$ cat src/rtl/scroll_ctrl.sv
// ---------------------------------------------------------------------------
// scroll_ctrl
//
// Upstream control stage for the 8-digit HEX marquee. It turns the four raw
// DE2 pushbuttons into debounced user commands, divides CLOCK_50 down to the
// selected scroll rate and keeps the current frame index for the glyph stage.
//
// Parameters
//    CLK_HZ       input clock frequency in Hz
//    DEBOUNCE_MS  time a key level must be stable before it is accepted
//    NUM_FRAMES   number of frame indices (2..16), frame wraps in 0..NUM_FRAMES-1
//
// Ports
//    CLOCK_50  in   system clock, all state on the rising edge
//    RESET     in   asynchronous active-high reset
//    KEY[3:0]  in   raw pushbuttons, active-low, asynchronous to CLOCK_50
//                   KEY[0] pause toggle, KEY[1] direction toggle,
//                   KEY[2] faster, KEY[3] slower
//    frame     out  current frame index
//    step      out  one-cycle pulse in the cycle frame takes a new value
//    paused    out  1 = scrolling halted
//    dir       out  0 = forward (increment), 1 = reverse (decrement)
//    speed     out  rate level, 0..3 = 1000/500/250/125 ms per frame
// ---------------------------------------------------------------------------
module scroll_ctrl #(
   parameter int CLK_HZ      = 50000000,
   parameter int DEBOUNCE_MS = 10,
   parameter int NUM_FRAMES  = 15
) (
   input  logic       CLOCK_50,
   input  logic       RESET,
   input  logic [3:0] KEY,
   output logic [3:0] frame,
   output logic       step,
   output logic       paused,
   output logic       dir,
   output logic [1:0] speed
);

   // ------------------------------------------------------------------------
   // Derived constants
   // ------------------------------------------------------------------------
   localparam int TICKS_PER_MS = CLK_HZ / 1000;

   // Debounce window in clock cycles; the counter only ever needs 0..DB-1.
   localparam int DB   = TICKS_PER_MS * DEBOUNCE_MS;
   localparam int DB_W = (DB > 1) ? $clog2(DB) : 1;
   localparam logic [DB_W-1:0] DB_LAST = DB_W'(DB - 1);

   // The slowest rate sets the prescaler width; it counts 0..PERIOD-1.
   localparam int PERIOD_MAX = TICKS_PER_MS * 1000;
   localparam int PRE_W      = (PERIOD_MAX > 1) ? $clog2(PERIOD_MAX) : 1;

   localparam logic [PRE_W-1:0] LAST_SPEED0 = PRE_W'(TICKS_PER_MS * 1000 - 1);
   localparam logic [PRE_W-1:0] LAST_SPEED1 = PRE_W'(TICKS_PER_MS * 500 - 1);
   localparam logic [PRE_W-1:0] LAST_SPEED2 = PRE_W'(TICKS_PER_MS * 250 - 1);
   localparam logic [PRE_W-1:0] LAST_SPEED3 = PRE_W'(TICKS_PER_MS * 125 - 1);

   localparam logic [3:0] FRAME_LAST = 4'(NUM_FRAMES - 1);

   // ------------------------------------------------------------------------
   // Internal signals
   // ------------------------------------------------------------------------
   logic [3:0]       key_meta;
   logic [3:0]       key_sync;
   logic [3:0]       key_stable;
   logic [DB_W-1:0]  db_cnt [4];
   logic [3:0]       press;

   logic             pause_ev;
   logic             dir_ev;
   logic             faster_ev;
   logic             slower_ev;

   logic [1:0]       speed_next;
   logic             speed_change;

   logic [PRE_W-1:0] pre_cnt;
   logic [PRE_W-1:0] period_last;
   logic             tick;
   logic [3:0]       frame_next;

   // ------------------------------------------------------------------------
   // Two-flop synchronizer per key. The buttons are released (high) out of
   // reset so that a key held through reset is seen as a fresh press once
   // it has been debounced, never as a spurious release.
   // ------------------------------------------------------------------------
   always_ff @(posedge CLOCK_50 or posedge RESET) begin
      if (RESET) begin
         key_meta <= 4'hF;
         key_sync <= 4'hF;
      end else begin
         key_meta <= KEY;
         key_sync <= key_meta;
      end
   end

   // ------------------------------------------------------------------------
   // Debounce. Each key counts how long the synchronized level has disagreed
   // with its accepted (stable) level. Any cycle of agreement clears the
   // count, so bounce shorter than the window never gets accepted. Once the
   // disagreement has lasted the full window the stable level flips.
   // ------------------------------------------------------------------------
   always_ff @(posedge CLOCK_50 or posedge RESET) begin
      if (RESET) begin
         key_stable <= 4'hF;
         for (int i = 0; i < 4; i++) begin
            db_cnt[i] <= '0;
         end
      end else begin
         for (int i = 0; i < 4; i++) begin
            if (key_sync[i] == key_stable[i]) begin
               db_cnt[i] <= '0;
            end else if (db_cnt[i] == DB_LAST) begin
               key_stable[i] <= key_sync[i];
               db_cnt[i]     <= '0;
            end else begin
               db_cnt[i] <= db_cnt[i] + DB_W'(1);
            end
         end
      end
   end

   // ------------------------------------------------------------------------
   // Press detection. A press is the single cycle in which a released key's
   // stable level is about to flip to pressed, so the command registers
   // update on the very edge the stable level changes. Releases and a key
   // that stays held produce nothing further.
   // ------------------------------------------------------------------------
   always_comb begin
      press = '0;
      for (int i = 0; i < 4; i++) begin
         press[i] = key_stable[i] & ~key_sync[i] & (db_cnt[i] == DB_LAST);
      end
   end

   assign pause_ev  = press[0];
   assign dir_ev    = press[1];
   assign faster_ev = press[2];
   assign slower_ev = press[3];

   // ------------------------------------------------------------------------
   // Speed selection. Faster and slower saturate at the ends of the range
   // and cancel each other when both arrive together. speed_change is only
   // raised when the level really moves, since that is what restarts the
   // prescaler.
   // ------------------------------------------------------------------------
   always_comb begin
      speed_next = speed;
      if (faster_ev && !slower_ev && (speed != 2'd3)) begin
         speed_next = speed + 2'd1;
      end else if (slower_ev && !faster_ev && (speed != 2'd0)) begin
         speed_next = speed - 2'd1;
      end
      speed_change = (speed_next != speed);
   end

   // ------------------------------------------------------------------------
   // Terminal count for the current rate and the tick it produces. Both are
   // based on the pre-edge speed and paused values, so a command arriving in
   // the same cycle as a tick never suppresses or reshapes that tick.
   // ------------------------------------------------------------------------
   always_comb begin
      period_last = LAST_SPEED2;
      case (speed)
         2'd0:    period_last = LAST_SPEED0;
         2'd1:    period_last = LAST_SPEED1;
         2'd2:    period_last = LAST_SPEED2;
         default: period_last = LAST_SPEED3;
      endcase
      tick = !paused && (pre_cnt >= period_last);
   end

   // ------------------------------------------------------------------------
   // Next frame index, wrapping at both ends of 0..NUM_FRAMES-1 in the
   // direction that was in force before this edge.
   // ------------------------------------------------------------------------
   always_comb begin
      frame_next = frame;
      if (tick) begin
         if (dir) begin
            frame_next = (frame == 4'd0) ? FRAME_LAST : frame - 4'd1;
         end else begin
            frame_next = (frame == FRAME_LAST) ? 4'd0 : frame + 4'd1;
         end
      end
   end

   // ------------------------------------------------------------------------
   // Prescaler. A real speed change always restarts the count, even while
   // paused or on a tick. Pausing freezes the count so that resuming picks
   // up exactly where the period left off.
   // ------------------------------------------------------------------------
   always_ff @(posedge CLOCK_50 or posedge RESET) begin
      if (RESET) begin
         pre_cnt <= '0;
      end else if (speed_change) begin
         pre_cnt <= '0;
      end else if (paused) begin
         pre_cnt <= pre_cnt;
      end else if (tick) begin
         pre_cnt <= '0;
      end else begin
         pre_cnt <= pre_cnt + PRE_W'(1);
      end
   end

   // ------------------------------------------------------------------------
   // Registered outputs. Every user-visible signal comes from a flop, so
   // there is no combinational path from KEY to the glyph stage.
   // ------------------------------------------------------------------------
   always_ff @(posedge CLOCK_50 or posedge RESET) begin
      if (RESET) begin
         frame  <= 4'd0;
         step   <= 1'b0;
         paused <= 1'b0;
         dir    <= 1'b0;
         speed  <= 2'd2;
      end else begin
         frame  <= frame_next;
         step   <= tick;
         paused <= paused ^ pause_ev;
         dir    <= dir ^ dir_ev;
         speed  <= speed_next;
      end
   end

endmodule

$ cat config.mk
export PLATFORM = asap7
export DESIGN_NAME = scroll_ctrl
export DESIGN_NICKNAME = d
export VERILOG_FILES = /design/src/rtl/scroll_ctrl.sv
export SDC_FILE = /design/constraint.sdc
export NUM_CORES = 1
export LEC_CHECK = 0
export BUFFER_PORTS_ARGS = -buffer_cell BUFx4_ASAP7_75t_R
export CORE_MARGIN = 1.2
export CORE_UTILIZATION = 58
export CORNER = TC
export CTS_BUF_LIST = BUFx8_ASAP7_75t_R
export DETAILED_ROUTE_END_ITERATION = 7
export GPL_TIMING_DRIVEN = 0
export PLACE_DENSITY = 0.77
export SLEW_MARGIN = 10
export SYNTH_ARGS = -nofsm -noshare
export SYNTH_HDL_FRONTEND = slang
export SYNTH_SLANG_ARGS = --single-unit
$ cat constraint.sdc
# times in ps, capacitances in fF
create_clock -name CLOCK_50 -period 570 [get_ports CLOCK_50]
set_input_delay 114 -clock CLOCK_50 [delete_from_list [all_inputs] [get_ports CLOCK_50]]
set_output_delay 114 -clock CLOCK_50 [all_outputs]
set_load 2 [all_outputs]
==> summary.txt <==
Floorplan
  • Die Outline Area: 236 µm²
  • Chip Width: 15.4 µm
  • Y dimension of the die: 15.4 µm
  • Total I/O pin count: 15
  • Initial Util: 59.5%
  • Placement Rows: 47
  • Core area: 164 µm²

Timing
  • Final critical path time including I/O delays and setup: 474 ps
  • Setup-failing EPs final: 0
  • Setup Total Neg Slack: 0 ps
  • Worst Max-Slew Pin Slew: 88.6 ps
  • Remaining max-slew budget at the tightest pin: 72.3%
  • Max Clk Rate: 2110 MHz
  • Final period util: 83.2%
  • Fin. max-slew vios: 0
  • Worst hold slack: 43.8 ps
  • Final hold violation count: 0
  • Worst clock skew: 4.92 ps
  • Unrepaired setup endpoints after global routing: false

Clocking
  • Root Buffer Master: BUFx8
  • Reg clk slew, reported paths: 17 ps
  • CTS H-tree depth: 4
  • Later-pin clock latency in the skew report: 63 ps
  • Clock tree from TritonCTS: built
  • Clock buffer count from CTS: 17
  • Buffer levels on the longest clock path: 2
  • Hold buffers post-CTS: 0
  • PostCTS Resize Cnt: 0
  • # Post-CTS Setup Buffers: 0
  • Clock sinks: 123

Setup path
  • Endpoint kind of the worst setup timing path: register
  • Signal arrival time at the worst endpoint: 529 ps
  • Sort of element at the start of the critical path: register
  • Crit Path Max Fanout: 7
  • Crit Path Category: reg -> reg
  • Data required, critical path: 625 ps

Global route
  • Overall overflow remaining after global route: 0
  • Maximum number of pins on one net before global-route repair: 47
  • Number of global-route vias before repair: 6293
  • First-pass GRT wire length: 2860 µm
  • Global router's overall resource usage: 9.22%

Yosys
  • Synthesized area divided by synthesized cell count: 0.144 µm²
  • FF+latch count, synth: 123
  • Netlist area before placement: 97.5 µm²
  • Most common cell in the synthesized netlist: DFFASRHQNx1
  • Most used DFF post-synth: DFFASRHQNx1
  • Synth Instances: 676
  • Leading cell types by count after synthesis: DFFASRHQNx1 (123), AND3x1 (80), INVx1 (70)
  • Number of warnings printed during yosys synthesis: 1
  • Post-synthesis sequential area ratio: 47.8%
  • Top post-synthesis cells by area: DFFASRHQNx1 (48%), AND3x1 (7.2%), NAND2x1 (5.5%), OR3x1 (4.2%), AO21x1 (3.1%)
  • Share of flip-flops with an asynchronous set or reset after synthesis: 100%
  • Top-area cell type share of the netlist area: 47.8%
  • Library cell occupying the most area in the post-synthesis netlist: DFFASRHQNx1
  • Count of different cell masters after synthesis: 31

Cells and area
  • Total area of multi-input combinational cells: 46.0 µm²
  • NumNets Final: 839
  • Growth of design area from synthesis to finish: 15.1%
  • Final antenna diode count: 0
  • FF+latch area: 46.6 µm²
  • Ratio of cells with drive above 1 in the final layout: 22.8%
  • Fillers: 802

Drt
  • Wirelength, routed: 1700 µm
  • Drt first pass iters: 4
  • Via density: 7.32
  • Post-route DRC: 0
  • Drt wl/cell: 1.81 µm
  • Via count of the routed design: 6878
  • Detailed Route Iter0 Violations: 156
  • Remaining antenna violation count: 0

Power and ir drop
  • Power density over the cells: 3560 mW/mm²
  • Share of power burned in combinational logic: 5.7%
  • IR Drop Worst-Case VDD: 1690 µV
  • Clock power share: 55.7%
  • Part of the total power dissipated in sequential elements: 38.5%
  • Net switching fraction of the power: 30.3%
  • Int Pwr: 278 µW
  • P_sw: 121 µW
  • Leakage power total: 0.0855 µW

Placed design
  • I/O Buffers: 14
  • Final HPWL from detailed placement: 1220 µm
  • RePlAce Congestion: 0.553

Flow run
  • Max-cap violations: 0

Worst hold path
  • Worst min-delay path category: reg -> reg

Run status
  • Outcome: complete, no violations
## layout by cell type, fill, tap and decap left out, drive strengths merged, types with 18 or more instances in the layout
master	synthesis	final
DFFASRHQN	123	123
TIEHI	1	123
INV	70	83
AND3	80	80
NAND2	61	61
BUF	24	59
OR3	47	47
AO21	35	35
OR2	31	31
AND2	30	30
NOR2	20	20
OAI21	18	18
## path summary, 6_finish.rpt
check / slack, ps / end / cells past startpoint / startpoint
worst max-delay path: 96 / pre_cnt[24]$_DFFE_PP0P_ / 9 / pre_cnt[2]$_DFFE_PP0P_
worst min-delay path: 44 / key_sync[1]$_DFF_PP1_ / 1 / key_meta[1]$_DFF_PP1_
worst max register to register: 96 / pre_cnt[24]$_DFFE_PP0P_ / 9 / pre_cnt[2]$_DFFE_PP0P_
worst min register to register: 44 / key_sync[1]$_DFF_PP1_ / 1 / key_meta[1]$_DFF_PP1_
max in group asynchronous: 357 / key_sync[2]$_DFF_PP1_ / 4 / RESET
min in group asynchronous: 73 / db_cnt[48]$_DFF_PP0_ / 2 / RESET
## routing by layer
layer / vias up / track usage (%) / share of wire (%) / routed length (µm)
M1: 2551 / - / - / -
M2: 3890 / 20.4 / 36 / 609
M3: 397 / 19.8 / 54 / 916
M4: 40 / 2.10 / 8.2 / 140
M5: 0 / 2.48 / 1.8 / 30
M6: 0 / 0 / 0 / 0
M7: - / 0 / 0 / 0
## cell type report
type	count	area share (%)
flip-flops and latches	123	41.6
multi-input cells	458	41.0
tie cells	123	4.80
clock buffers	19	2.96
inverters	70	2.77
well taps	94	2.44
repair buffers	16	2.05
plain buffers	24	1.57
clock inverters	13	0.832
## power groups by stage
stage | Combinational [µW] | Clock (µW) | Sequential (µW)
after floorplan | 17.8 | 0 | 157
after global placement | 20.3 | 0 | 157
after detailed placement | 22.6 | 0 | 158
after CTS | 22.7 | 225 | 154
after global routing | 24.7 | 234 | 154
final | 22.9 | 223 | 154
## worst max-delay path: stages (launching register included)
cell and delay [ps]:
DFFASRHQNx1 72, OR4x1 63, OR5x1 55, BUFx3 27, OR4x1 48, OR3x1 45, OR3x1 44, OR4x1 52
XNOR2x1 25, AO32x1 31
## state kept, by name, summed over array words and instances, names as in the netlist, 2 cells and up
| register | flops |
|---|---|
| speed | 2 |
| db_cnt | 76 |
| key_meta | 4 |
| key_stable | 4 |
| key_sync | 4 |
| frame | 4 |
| pre_cnt | 26 |
## through the flow
step / power (µW) / setup WS, ps / area, µm² / cells / utilization [%]
3_5_place_dp: 180 / 105 / 108 / 908 / 65.9
2_1_floorplan: 175 / 128 / 103 / 798 / -
4_1_cts: 402 / 100 / 112 / 940 / 68.5
5_1_grt: 412 / 87.6 / 112 / 940 / 68.5
6_report: 400 / 95.7 / 112 / 940 / 68.5
3_3_place_gp: 178 / 111 / 107 / 906 / 65.3
## kinds of logic (layout without fill, tap and decap cells)
group,count (synthesis),after routing,synth area share (%)
adder cells (fa/ha/maj),1,1,0.135
buffers and inverters,94,142,4.95
XOR/XNOR,26,26,4.29
other,1,123,0.0449
AND/OR/NAND/NOR,319,319,29.7
flip-flops,123,123,47.8
AO/OA/AOI/OAI,112,112,13.1
(Power assumes the default switching activity.)
